--- config.mk ---
export PLATFORM = asap7
export DESIGN_NAME = red_led_driver
export DESIGN_NICKNAME = d
export VERILOG_FILES = /design/src/rtl/led_drv_pkg.sv /design/src/rtl/red_led_driver_tick_divider.sv /design/src/rtl/red_led_driver.sv
export SDC_FILE = /design/constraint.sdc
export NUM_CORES = 1
export LEC_CHECK = 0
export ABC_CLOCK_PERIOD_IN_PS = 470
export BUFFER_PORTS_ARGS = -buffer_cell BUFx3_ASAP7_75t_R
export CORE_MARGIN = 1.5
export CORE_UTILIZATION = 35
export CORNER = TC
export DETAILED_ROUTE_END_ITERATION = 6
export PLACE_DENSITY_LB_ADDON = 0.2
export SLEW_MARGIN = 20
export SYNTH_ARGS = -nofsm -noshare
export SYNTH_HDL_FRONTEND = slang
export SYNTH_HIERARCHICAL = 1
export SYNTH_MINIMUM_KEEP_SIZE = 0
export SYNTH_SLANG_ARGS = --single-unit
--- constraint.sdc ---
# times in ps, capacitances in fF
create_clock -name i_clk -period 470 [get_ports i_clk]
set_input_delay 94 -clock i_clk [delete_from_list [all_inputs] [get_ports i_clk]]
set_output_delay 94 -clock i_clk [all_outputs]
set_load 5 [all_outputs]
--- src/rtl/led_drv_pkg.sv ---
// led_drv_pkg: shared defaults and helpers for the red LED output driver.
package led_drv_pkg;
    localparam int LED_WIDTH = 16;
    localparam int LED_PWM_BITS = 4;
    localparam int LED_BLINK_DIV_50MHZ = 25_000_000;

    function automatic logic duty_full(input logic [31:0] d, input int bits);
        return d == (32'd1 << bits) - 32'd1;
    endfunction
endpackage

--- src/rtl/red_led_driver_tick_divider.sv ---
// tick_divider: one-cycle tick every DIV clocks, counting 0..DIV-1.
module tick_divider #(
    parameter int DIV = 4
) (
    input  logic i_clk,
    input  logic i_reset,
    output logic o_tick
);
    localparam int CW = (DIV > 2) ? $clog2(DIV) : 1;
    logic [CW-1:0] r_cnt;
    assign o_tick = r_cnt == CW'(DIV - 1);
    always_ff @(posedge i_clk) begin
        if (i_reset || o_tick) r_cnt <= '0;
        else r_cnt <= r_cnt + 1'b1;
    end
endmodule

--- src/rtl/red_led_driver.sv ---
// red_led_driver: registered, PWM-dimmed, optionally blinking LEDR drive.
// Duty is only latched at the PWM wrap so a running pulse is never cut short.
module red_led_driver
    import led_drv_pkg::*;
#(
    parameter int WIDTH     = LED_WIDTH,
    parameter int PWM_BITS  = LED_PWM_BITS,
    parameter int BLINK_DIV = LED_BLINK_DIV_50MHZ
) (
    input  logic                i_clk,
    input  logic                i_reset,
    input  logic [WIDTH-1:0]    i_pattern,
    input  logic [WIDTH-1:0]    i_blink_mask,
    input  logic [PWM_BITS-1:0] i_duty,
    output logic [WIDTH-1:0]    o_ledr,
    output logic                o_blink_phase
);
    logic [WIDTH-1:0]    r_pattern, r_mask, r_ledr;
    logic [PWM_BITS-1:0] r_duty, r_pwm_cnt;
    logic                r_phase, w_tick, w_pwm_on;

    tick_divider #(.DIV(BLINK_DIV)) u_blink (
        .i_clk   (i_clk),
        .i_reset (i_reset),
        .o_tick  (w_tick)
    );

    assign w_pwm_on = duty_full(32'(r_duty), PWM_BITS) || (r_pwm_cnt < r_duty);

    always_ff @(posedge i_clk) begin
        if (i_reset) begin
            r_pattern <= '0;
            r_mask    <= '0;
            r_duty    <= '0;
            r_pwm_cnt <= '0;
            r_phase   <= 1'b1;
            r_ledr    <= '0;
        end else begin
            r_pattern <= i_pattern;
            r_mask    <= i_blink_mask;
            r_pwm_cnt <= r_pwm_cnt + 1'b1;
            if (&r_pwm_cnt) r_duty <= i_duty;
            if (w_tick) r_phase <= ~r_phase;
            r_ledr    <= r_pattern & {WIDTH{w_pwm_on}} & (~r_mask | {WIDTH{r_phase}});
        end
    end

    assign o_ledr        = r_ledr;
    assign o_blink_phase = r_phase;
endmodule

After elaboration in Yosys (flattened, before gate mapping)
Index checks and enable logic that the tools add are counted.
{ "op_classes": {"n_addsub": 2, "order_cmp": 1, "n_eq_ne": 2, "bitwise": 5, "reduce_logical": 3} }
{ "ops": {"columns": ["operator", "n"], "rows": [
  ["$and A16 B16 Y16", 2],
  ["$add A25 B1 Y25 const B", 1],
  ["$eq A25 B25 Y1 const B", 1],
  ["$not A16 Y16", 1],
  ["$or A16 B16 Y16", 1],
  ["$add A4 B1 Y4 const B", 1],
  ["$eq A4 B4 Y1 const B", 1],
  ["$lt A4 B4 Y1", 1],
  ["$reduce_and A4 Y1", 1],
  ["$logic_or A1 B1 Y1", 2],
  ["$not A1 Y1", 1]
]} }
{ "totals": {"ff_bits": 82, "input_bits": 38, "out_inout_bits": 17, "wordCells": 20} }

Longest topological paths before layout
Gate-level depths: netlist of run 1.
{ "logic_depth": {"depth_word": 4, "ltp_mapped": 7} }

Hierarchy
Netlist of run 1, hierarchy kept.
{ "by_module_without_submodules": {"columns": ["mod", "instances", "cells_per_inst", "area_each_um2", "seq_area_each_um2"], "rows": [
  ["red_led_driver", 1, 195, 28.198, 16.621],
  ["tick_divider", 1, 125, 17.467, 7.290]
]} }

Least setup slack after synthesis of run 1
No wires, ideal clock.
{ "synth_timing": {"path_type": "flip-flop to flip-flop", "startpoint": "register u_blink.r_cnt[0]", "endpoint": "register u_blink.r_cnt[14]", "setup_ps": 20.1, "t_arrival_ps": 254.7, "path_slack_ps": 195.2, "path_stages_with_launch": 8, "path_buffers": 3, "synth_period_minus_slack_ps": 274.8, "path_cell_list": "DFFHQNx1 OR4x1 BUFx3 OR3x1 BUFx3 BUFx3 OAI21x1 OA211x2"} }
{ "synth_between": {"elab_chain_len": 2} }
{ "synth_lines": {"columns": ["element", "line_no", "source"], "rows": [
  ["start, declared", "red_led_driver_tick_divider.sv:10", "logic [CW-1:0] r_cnt;"],
  ["start signal, assigned", "red_led_driver_tick_divider.sv:14", "else r_cnt <= r_cnt + 1'b1;"],
  ["branches (longest 2 deep; another with $add A25 B1 Y25)", null, null]
]} }
Several ways; the timed one is not identified.
A chain may end at the register's enable or synchronous reset.

Worst setup path after layout of run 1
{ "layout_timing": {"startpoint": "register r_phase, in the netlist o_blink_phase", "endpoint": "output o_blink_phase"} }
{ "layout_rtl": {"columns": ["element", "line_no", "source"], "rows": [
  ["start, declared", "red_led_driver.sv:20", "logic r_phase, w_tick, w_pwm_on;"],
  ["start signal, assigned", "red_led_driver.sv:43", "if (w_tick) r_phase <= ~r_phase;"],
  ["end, declared", "red_led_driver.sv:16", "output logic o_blink_phase"]
]} }
No word-level cell between the ends.

==> results of run 1 <==
critical path, stage by stage, from the launching register on:
cell and delay (ps):
DFFHQNx1 58, INVx1 60, BUFx3 44
power by group through the flow:
stage | clock network, mW | registers, mW | logic (mW)
floorplan | 0 | 0.221 | 0.0179
global placement | 0 | 0.222 | 0.0255
detailed placement | 0 | 0.222 | 0.0256
CTS | 0.169 | 0.213 | 0.0257
global route | 0.176 | 0.213 | 0.0268
finish | 0.166 | 0.213 | 0.0253
cells by family (layout without fill, tap and decap cells):
kind of cell / after synthesis / in the layout / share of synthesized area
and+or+nand+nor: 123 / 123 / 0.252
DFF: 82 / 82 / 0.524
buffers and inverters: 56 / 113 / 0.0693
AOI/OAI and AO/OA: 52 / 52 / 0.131
xor gates and xnor gates: 7 / 7 / 0.0246
layout make-up:
class                   count  share of cell area
clock buffers              13              0.0392
clock inverters             3             0.00486
inverters                  42              0.0349
multi-input cells         182               0.345
flip-flops and latches     82               0.443
well taps                  82              0.0443
repair buffers             55              0.0892
registers in the layout, summed over array words and instances, names as in the netlist:
| name | count |
|---|---|
| r_pattern | 16 |
| o_ledr | 16 |
| r_duty | 4 |
| r_mask | 16 |
| o_blink_phase | 1 |
| r_pwm_cnt | 4 |
| u_blink/r_cnt | 25 |
path summary, 6_finish.rpt:
kind | depth (start not counted) | endpoint | slack (ps) | startpoint
min reg2reg | 2 | o_ledr[1]$_SDFF_PP0_ | 68 | r_mask[1]$_SDFF_PP0_
max reg2reg | 4 | u_blink/r_cnt[11]$_SDFF_PP0_ | 147 | u_blink/r_cnt[0]$_SDFF_PP0_
min | 2 | r_mask[2]$_SDFF_PP0_ | 43 | i_blink_mask[2]
max | 2 | o_blink_phase | 143 | o_blink_phase$_SDFFE_PP1P_
through the flow:
stage                     utilization  power [mW]  instance area [um2]  hold WS [ps]  setup WS, ps
final                           0.428       0.405                 54.0          43.1           143
after global routing            0.428       0.416                 54.0          36.2           126
after CTS                       0.428       0.408                 54.0          40.3           139
after detailed placement        0.409       0.247                 51.6          69.7           148
after global placement          0.409       0.247                 51.6          68.9           150
after floorplan                     -       0.239                 45.7          66.5           195
Yosys cell counts (all sizes together):
library cell / number / share of area
AND2: 39 / 0.075
OR2: 6 / 0.011
OA31: 2 / 0.0096
OAI21: 15 / 0.038
XOR2: 7 / 0.025
AND4: 1 / 0.0022
OA211: 16 / 0.041
OR4: 12 / 0.028
OA21: 18 / 0.040
OR3: 14 / 0.027
NOR3: 2 / 0.0070
AND3: 28 / 0.058
BUF: 14 / 0.028
NAND2: 15 / 0.029
AO21: 1 / 0.0019
OR5: 5 / 0.013
DFFHQN: 82 / 0.52
INV: 42 / 0.041
NOR2: 1 / 0.0019
layer usage:
metal,global-route usage,wire length (um),vias to the layer above
M6,0,0,0
M5,0.0264,44,0
M1,-,-,1166
M7,0,0,-
M2,0.0970,317,1412
M4,0.0234,54,48
M3,0.0775,320,111
==> summary.txt, run 1 <==
Run status
  – Outcome: finished, final reports clean

Detailed routing
  – Via count: 2737
  – Initial detailed-routing violation count: 46
  – Routed Antenna Nets: 0
  – DRT Pass-1 Iters: 3
  – # DRC: 0
  – Total Wirelength: 736 um
  – Wire per inst: 1.60 um
  – Vias per Instance: 5.96

Pwr
  – Share of power burned in registers: 0.527
  – Internal power: 0.318 mW
  – Power share of the clock group: 0.411
  – Peak VDD IR: 0.00270 V
  – Logic pwr share: 0.063
  – PD cells: 7500 nW/um2
  – Leakage: 49.8 nW
  – Sw frac: 0.213
  – Switching Power: 0.0862 mW

Floorplanning
  – Rows: 41
  – Initial core utilization: 0.362
  – Die width: 14.4 um
  – Top Ports: 55
  – Die Y-Extent: 14.4 um
  – Die ar.: 208 um2
  – CORE AREA: 126 um2

Timing
  – Final Critical Period: 327 ps
  – Worst-Margin Slew: 147 ps
  – Final Max Tran Viols: 0
  – Relative slew margins: 0.539
  – Tcrit/Tclk final: 0.695
  – Final setup viols: 0
  – Fmax: 3.06 GHz
  – RSZ-0062 raised after global routing: false
  – Fin Setup TNS: 0 ps
  – Final Skew: 3.44 ps
  – Fin. Hold Viols: 0

Synth
  – Cell Area, Synth: 45.7 um2
  – Average size of a mapped cell: 0.143 um2
  – Synth Warn #: 33
  – Register area share after synthesis: 0.524
  – #FFs+latches synth: 82
  – Netlist cell types: 26
  – Synth Instances: 320
  – Mapped Nets: 358

Job
  – Total of max-cap violations: 0

Finish
  – Multi-input gate area: 18.6 um2
  – Most frequent cells in the layout: 82 x DFFHQNx1, 55 x BUFx3, 39 x INVx1, 39 x AND2x2, 18 x OA21x2
  – Most common cell after layout, fill and taps aside: DFFHQNx1
  – Layout cell share with drive strength beyond 1: 0.475
  – FILL cells: 617
  – Antenna cell count: 0
  – Area growth from synthesis to layout: 18.2%
  – Register area: 23.9 um2
  – Layout Cells excl Fill: 459
  – Final net count: 410

Global route
  – Largest net degree at the start of global routing: 42
  – GRT Util Overall: 0.0451
  – First-pass GRT wire length: 1190 um
  – Grt ovf: 0
  – Vias in the first global route: 2583

CTS
  – Clk slew on worst S/H paths: 25 ps
  – Inserted Clock Buffers: 9
  – Clock buffer depth: 2
  – Worst skew pair latency: 65 ps
  – Post-CTS setup buffer count: 0
  – CTS tree: built
  – Hold buffer count at cts: 0
  – CTS Sinks: 82
  – Post-CTS sizing: 0
  – CTS Root Buffer Type: BUFx4
  – CTS H-tree depth: 3

Place
  – # port buffers: 54
  – # placed instances: 443
  – Hpwl dp: 536 um
  – Routability congestion estimate: 0.514

Critical path
  – Crit Path Category: register to primary output
  – CP required: 376 ps
  – CP Max Fanout: 17
  – Worst Path Arrival: 233 ps
  – CP Capture Type: primary output
  – Startpoint Class: register

Min path
  – Hold crit path type: input port to register
Power figures use the tool's default switching activity.
==> inputs of run 2 (changes only) <==
Settings changed: ABC_CLOCK_PERIOD_IN_PS 470 to 320.
Clock period 470 ps to 320 ps, I/O delays scaled along.
==> summary.txt, run 2 (same netlist as run 1, synthesis figures left out) <==
Run status
  – Outcome: finished, final reports clean (unchanged)

Detailed routing
  – Total Wirelength: 738 um (was 736 um)
  – Vias per Instance: 5.86 (was 5.96)
  – # DRC: 0 (unchanged)
  – Initial detailed-routing violation count: 55 (was 46)
  – DRT Pass-1 Iters: 4 (was 3)
  – Via count: 2727 (was 2737)
  – Wire per inst: 1.59 um (was 1.60 um)
  – Routed Antenna Nets: 0 (unchanged)

Place
  – Setup WS pre-CTS: 27.6 ps (was 148 ps)
  – # placed instances: 449 (was 443)
  – Hpwl dp: 562 um (was 536 um)
  – Routability congestion estimate: 0.517 (was 0.514)
  – # port buffers: 54 (unchanged)

CTS
  – Worst skew pair latency: 64 ps (was 65 ps)
  – Clk slew on worst S/H paths: 25 ps (about the same)
  – Clock buffer depth: 2 (unchanged)
  – Post-CTS sizing: 0 (unchanged)
  – Inserted Clock Buffers: 9 (unchanged)
  – CTS Root Buffer Type: BUFx4 (unchanged)
  – CTS H-tree depth: 3 (unchanged)
  – CTS tree: built (unchanged)
  – CTS Sinks: 82 (unchanged)
  – Post-CTS setup buffer count: 0 (unchanged)
  – Hold buffer count at cts: 0 (unchanged)

Global route
  – GRT Util Overall: 0.0459 (was 0.0451)
  – Vias in the first global route: 2696 (was 2583)
  – First-pass GRT wire length: 1240 um (was 1190 um)
  – Grt ovf: 0 (unchanged)
  – Largest net degree at the start of global routing: 42 (unchanged)

Floorplanning
  – Die ar.: 208 um2 (unchanged)
  – Rows: 41 (unchanged)
  – Die Y-Extent: 14.4 um (unchanged)
  – Die width: 14.4 um (unchanged)
  – Initial core utilization: 0.362 (unchanged)
  – Top Ports: 55 (unchanged)
  – CORE AREA: 126 um2 (unchanged)

Finish
  – Most common cell after layout, fill and taps aside: DFFHQNx1 (unchanged)
  – Layout Cells excl Fill: 465 (was 459)
  – Layout cell share with drive strength beyond 1: 0.483 (was 0.475)
  – Top reg by flops: u_blink/r_cnt (unchanged)
  – Area growth from synthesis to layout: 19.1% (was 18.2%)
  – Final net count: 416 (was 410)
  – Max FFs per register: 25 (unchanged)
  – Most frequent cells in the layout: 82 x DFFHQNx1, 60 x BUFx3, 39 x INVx1, 39 x AND2x2, 18 x OA21x2 (was 82 x DFFHQNx1, 55 x BUFx3, 39 x INVx1, 39 x AND2x2, 18 x OA21x2)
  – Antenna cell count: 0 (unchanged)

Pwr
  – Power share of the clock group: 0.395 (was 0.411)
  – Total power: 0.580 mW (was 0.405 mW)
  – Share of power burned in registers: 0.540 (was 0.527)
  – Switching Power: 0.121 mW (was 0.0862 mW)
  – Internal power: 0.459 mW (was 0.318 mW)
  – Sw frac: 0.208 (was 0.213)
  – Logic pwr share: 0.064 (was 0.063)
  – PD cells: 10700 nW/um2 (was 7500 nW/um2)
  – Peak VDD IR: 0.00349 V (was 0.00270 V)
  – Leakage: 50.9 nW (was 49.8 nW)

Job
  – Total of max-cap violations: 0 (unchanged)

Critical path
  – Worst Path Arrival: 359 ps (was 233 ps)
  – RR Startpoint: u_blink/r_cnt[14]$_SDFF_PP0_ (was u_blink/r_cnt[0]$_SDFF_PP0_)
  – Critical path cell sequence: OR5x1 -> OR5x1 -> OA31x2 -> OA211x2 (was INVx1 -> BUFx3)
  – CP dominant cell by count: OR5x1
  – FF-to-FF End: u_blink/r_cnt[12]$_SDFF_PP0_ (was u_blink/r_cnt[11]$_SDFF_PP0_)
  – Startpoint Class: register (unchanged)
  – CP Capture Type: register (was primary output)
  – Reg2reg path depth: 4 (unchanged)
  – Crit Path Category: register to register (was register to primary output)
  – WP buf/inv: 0 (was 2)
  – CP Max Fanout: 24 (was 17)
  – CP required: 378 ps (was 376 ps)
  – R2R setup slack: 19 ps (was 147 ps)
  – CP max stage delay: 68 ps (was 60 ps)
  – Cell family contributing the most delay on the critical path: simple AND/OR/NAND/NOR gates (was buffers and inverters)
  – CP max stage cell: DFFHQNx1 (was INVx1)

Timing
  – Tcrit/Tclk final: 0.940
  – RSZ-0062 raised after global routing: false (unchanged)
  – Fmax: 3.33 GHz
  – Final hold slack: 15.1 ps (was 43.1 ps)
  – Relative slew margins: 0.638 (was 0.539)
  – Worst-Margin Slew: 116 ps (was 147 ps)
  – Final Critical Period: 301 ps
  – Fin. Hold Viols: 0 (unchanged)
  – Fin worst setup slack: 19.3 ps (was 143 ps)
  – Final Max Tran Viols: 0 (unchanged)
  – Final setup viols: 0 (unchanged)
  – Fin Setup TNS: 0 ps (unchanged)
  – Final Skew: 4.05 ps (was 3.44 ps)

Min path
  – Hold crit path type: input port to register (unchanged)
  – Hold Path Depth: 2 (unchanged)
  – Hold Startpoint: i_blink_mask[3] (was i_blink_mask[2])
  – End of the worst hold path: r_mask[3]$_SDFF_PP0_ (was r_mask[2]$_SDFF_PP0_)
==> run 2: how the worst max path moves through the flow <==
stage / slack, ps / cells after the start / to / from
3_5_place_dp: 28 / 4 / u_blink/r_cnt[23]$_SDFF_PP0_ / u_blink/r_cnt[14]$_SDFF_PP0_
3_3_place_gp: 30 / 4 / u_blink/r_cnt[21]$_SDFF_PP0_ / u_blink/r_cnt[14]$_SDFF_PP0_
2_1_floorplan: 45 / 7 / u_blink/r_cnt[14]$_SDFF_PP0_ / u_blink/r_cnt[0]$_SDFF_PP0_
4_1_cts: 22 / 4 / u_blink/r_cnt[23]$_SDFF_PP0_ / u_blink/r_cnt[14]$_SDFF_PP0_
6_report: 19 / 4 / u_blink/r_cnt[12]$_SDFF_PP0_ / u_blink/r_cnt[14]$_SDFF_PP0_
5_1_grt: 14 / 4 / u_blink/r_cnt[23]$_SDFF_PP0_ / u_blink/r_cnt[16]$_SDFF_PP0_
==> run 2: area by class of cell <==
cell class / count / area [um2]
fillers: 646 / 71.8
flip-flops and latches: 82 / 23.9
multi-input cells: 182 / 18.6
repair buffers: 61 / 5.39
well taps: 82 / 2.39
clock buffers: 14 / 2.06
inverters: 42 / 1.88
clock inverters: 2 / 0.146
==> run 2: power groups by stage <==
stage	clock (mW)	combinational (mW)	sequential [mW]
floorplan	0	0.0263	0.325
global placement	0	0.0378	0.325
detailed placement	0	0.0378	0.326
CTS	0.233	0.0380	0.313
global route	0.242	0.0395	0.314
finish	0.229	0.0372	0.313
==> run 2: worst reg2reg max path, stage by stage (launching register included) <==
cell      delay, ps
DFFHQNx1         68
OR5x1            57
OR5x1            57
OA31x2           54
OA211x2          60
==> run 2: metal layers <==
layer | vias to the layer above | wire, um | global-route usage
M7 | - | 0 | 0
M6 | 0 | 0 | 0
M5 | 0 | 44 | 0.0237
M4 | 43 | 51 | 0.0187
M3 | 120 | 318 | 0.0806
M2 | 1386 | 324 | 0.104
M1 | 1178 | - | -
==> run 2: stage by stage <==
step	instance area (um2)	utilization
floorplan	45.7	-
global placement	52.2	0.414
detailed placement	52.2	0.414
CTS	54.4	0.431
global route	54.4	0.431
finish	54.4	0.431
==> inputs of run 3 (changes only) <==
Settings changed: CORE_ASPECT_RATIO set to 0.7, CORE_UTILIZATION 35 to 39.
==> summary.txt, run 3 (same netlist as run 1, synthesis figures left out) <==
Run status
  – Outcome: finished, final reports clean (unchanged)

Finish
  – Layout Utilization: 0.476 (was 0.431)
  – Most common cell after layout, fill and taps aside: DFFHQNx1 (unchanged)
  – Final net count: 419 (was 416)
  – FILL cells: 558 (was 646)
  – Layout cell share with drive strength beyond 1: 0.487 (was 0.483)
  – Layout Cells excl Fill: 452 (was 465)
  – Register area: 23.9 um2 (unchanged)
  – Multi-input gate area: 18.6 um2 (unchanged)
  – Antenna cell count: 0 (unchanged)
  – Area growth from synthesis to layout: 20.0% (was 19.1%)
  – Most frequent cells in the layout: 82 x DFFHQNx1, 64 x BUFx3, 39 x INVx1, 39 x AND2x2, 18 x OA21x2 (was 82 x DFFHQNx1, 60 x BUFx3, 39 x INVx1, 39 x AND2x2, 18 x OA21x2)
  – Top reg by flops: u_blink/r_cnt (unchanged)
  – Max FFs per register: 25 (unchanged)

Place
  – # placed instances: 436 (was 449)
  – Setup WS pre-CTS: 30.1 ps (was 27.6 ps)
  – Routability congestion estimate: 0.533 (was 0.517)
  – Hpwl dp: 550 um (was 562 um)
  – # port buffers: 54 (unchanged)

Floorplanning
  – Rows: 33 (was 41)
  – CORE AREA: 115 um2 (was 126 um2)
  – Die width: 15.9 um (was 14.4 um)
  – Initial core utilization: 0.397 (was 0.362)
  – Top Ports: 55 (unchanged)
  – Die Y-Extent: 12.1 um (was 14.4 um)
  – Die ar.: 192 um2 (was 208 um2)

Timing
  – Final Skew: 4.11 ps (was 4.05 ps)
  – Relative slew margins: 0.611 (was 0.638)
  – Worst-Margin Slew: 124 ps (was 116 ps)
  – Final Critical Period: 299 ps (was 301 ps)
  – Final Max Tran Viols: 0 (unchanged)
  – Fin. Hold Viols: 0 (unchanged)
  – RSZ-0062 raised after global routing: false (unchanged)
  – Tcrit/Tclk final: 0.933 (was 0.940)
  – Final setup viols: 0 (unchanged)
  – Fin worst setup slack: 21.3 ps (was 19.3 ps)
  – Fin Setup TNS: 0 ps (unchanged)
  – Fmax: 3.35 GHz (was 3.33 GHz)

CTS
  – Clk slew on worst S/H paths: 27 ps (was 25 ps)
  – CTS Sinks: 82 (unchanged)
  – CTS H-tree depth: 3 (unchanged)
  – Clock buffer depth: 2 (unchanged)
  – CTS Root Buffer Type: BUFx4 (unchanged)
  – Post-CTS sizing: 0 (unchanged)
  – Inserted Clock Buffers: 9 (unchanged)
  – Worst skew pair latency: 64 ps (about the same)
  – Post-CTS setup buffer count: 0 (unchanged)
  – CTS tree: built (unchanged)
  – Hold buffer count at cts: 0 (unchanged)

Critical path
  – CP Max Fanout: 24 (unchanged)
  – CP Capture Type: register (unchanged)
  – Crit Path Category: register to register (unchanged)
  – Worst Path Arrival: 359 ps (about the same)
  – Startpoint Class: register (unchanged)
  – Critical path cell sequence: OR5x1 -> OR5x1 -> OA31x2 -> OA211x2 (unchanged)
  – WP buf/inv: 0 (unchanged)
  – CP max stage cell: DFFHQNx1 (unchanged)
  – CP dominant cell by count: OR5x1 (unchanged)
  – Cell family contributing the most delay on the critical path: simple AND/OR/NAND/NOR gates (unchanged)
  – CP max stage delay: 68 ps (about the same)
  – CP required: 380 ps (was 378 ps)

Pwr
  – Leakage: 52.2 nW (was 50.9 nW)
  – PD cells: 11300 nW/um2 (was 10700 nW/um2)
  – Peak VDD IR: 0.00365 V (was 0.00349 V)
  – Total power: 0.619 mW (was 0.580 mW)

Min path
  – Hold crit path type: input port to register (unchanged)

Global route
  – First-pass GRT wire length: 1200 um (was 1240 um)
  – Vias in the first global route: 2565 (was 2696)
  – Largest net degree at the start of global routing: 42 (unchanged)
  – GRT Util Overall: 0.0489 (was 0.0459)
  – Grt ovf: 0 (unchanged)

Detailed routing
  – Routed Antenna Nets: 0 (unchanged)
  – # DRC: 0 (unchanged)
  – Initial detailed-routing violation count: 88 (was 55)
  – Vias per Instance: 6.36 (was 5.86)
  – Via count: 2876 (was 2727)
  – DRT Pass-1 Iters: 4 (unchanged)
  – Wire per inst: 1.66 um (was 1.59 um)
  – Total Wirelength: 751 um (was 738 um)

Job
  – Total of max-cap violations: 0 (unchanged)
-- run 3: changes by cell type in the layout (fill, tap and decap cells not counted), sizes merged --
cell and delta:
CKINVDC +1, BUF +2
-- run 3: path summary, 6_finish.rpt --
path / slack (ps) / cells after the start / from / end
worst min-delay path: 13 / 2 / i_pattern[3] / r_pattern[3]$_SDFF_PP0_
worst max-delay path: 21 / 4 / u_blink/r_cnt[14]$_SDFF_PP0_ / u_blink/r_cnt[17]$_SDFF_PP0_
worst min register to register: 68 / 2 / r_mask[6]$_SDFF_PP0_ / o_ledr[6]$_SDFF_PP0_
worst max register to register: 21 / 4 / u_blink/r_cnt[14]$_SDFF_PP0_ / u_blink/r_cnt[17]$_SDFF_PP0_
-- run 3: through the flow --
stage / instance area (um2) / hold WS [ps]
4_1_cts: 54.8 / 10.4
6_report: 54.8 / 12.9
2_1_floorplan: 45.7 / 66.5
3_3_place_gp: 51.9 / 69.5
5_1_grt: 54.8 / 7.01
3_5_place_dp: 51.9 / 69.7
-- run 3: area by class of cell --
class,instances,area share
Clock inverter,3,0.0104
Sequential cell,82,0.437
Timing Repair Buffer,64,0.102
Inverter,42,0.0343
Tap cell,66,0.0351
Multi-Input combinational cell,182,0.339
Clock buffer,13,0.0421
-- run 3: routing by layer --
layer	GRT usage	routed length, um	share of wire
M2	0.123	347	0.46
M3	0.0757	291	0.39
M4	0.0244	76	0.10
M5	0.0206	36	0.048
M6	0	0	0
M7	0	0	0
-- run 3: where the power goes --
part           switching [mW]  internal, mW
logic                  0.0141        0.0234
registers             0.00469         0.308
clock network           0.114         0.154
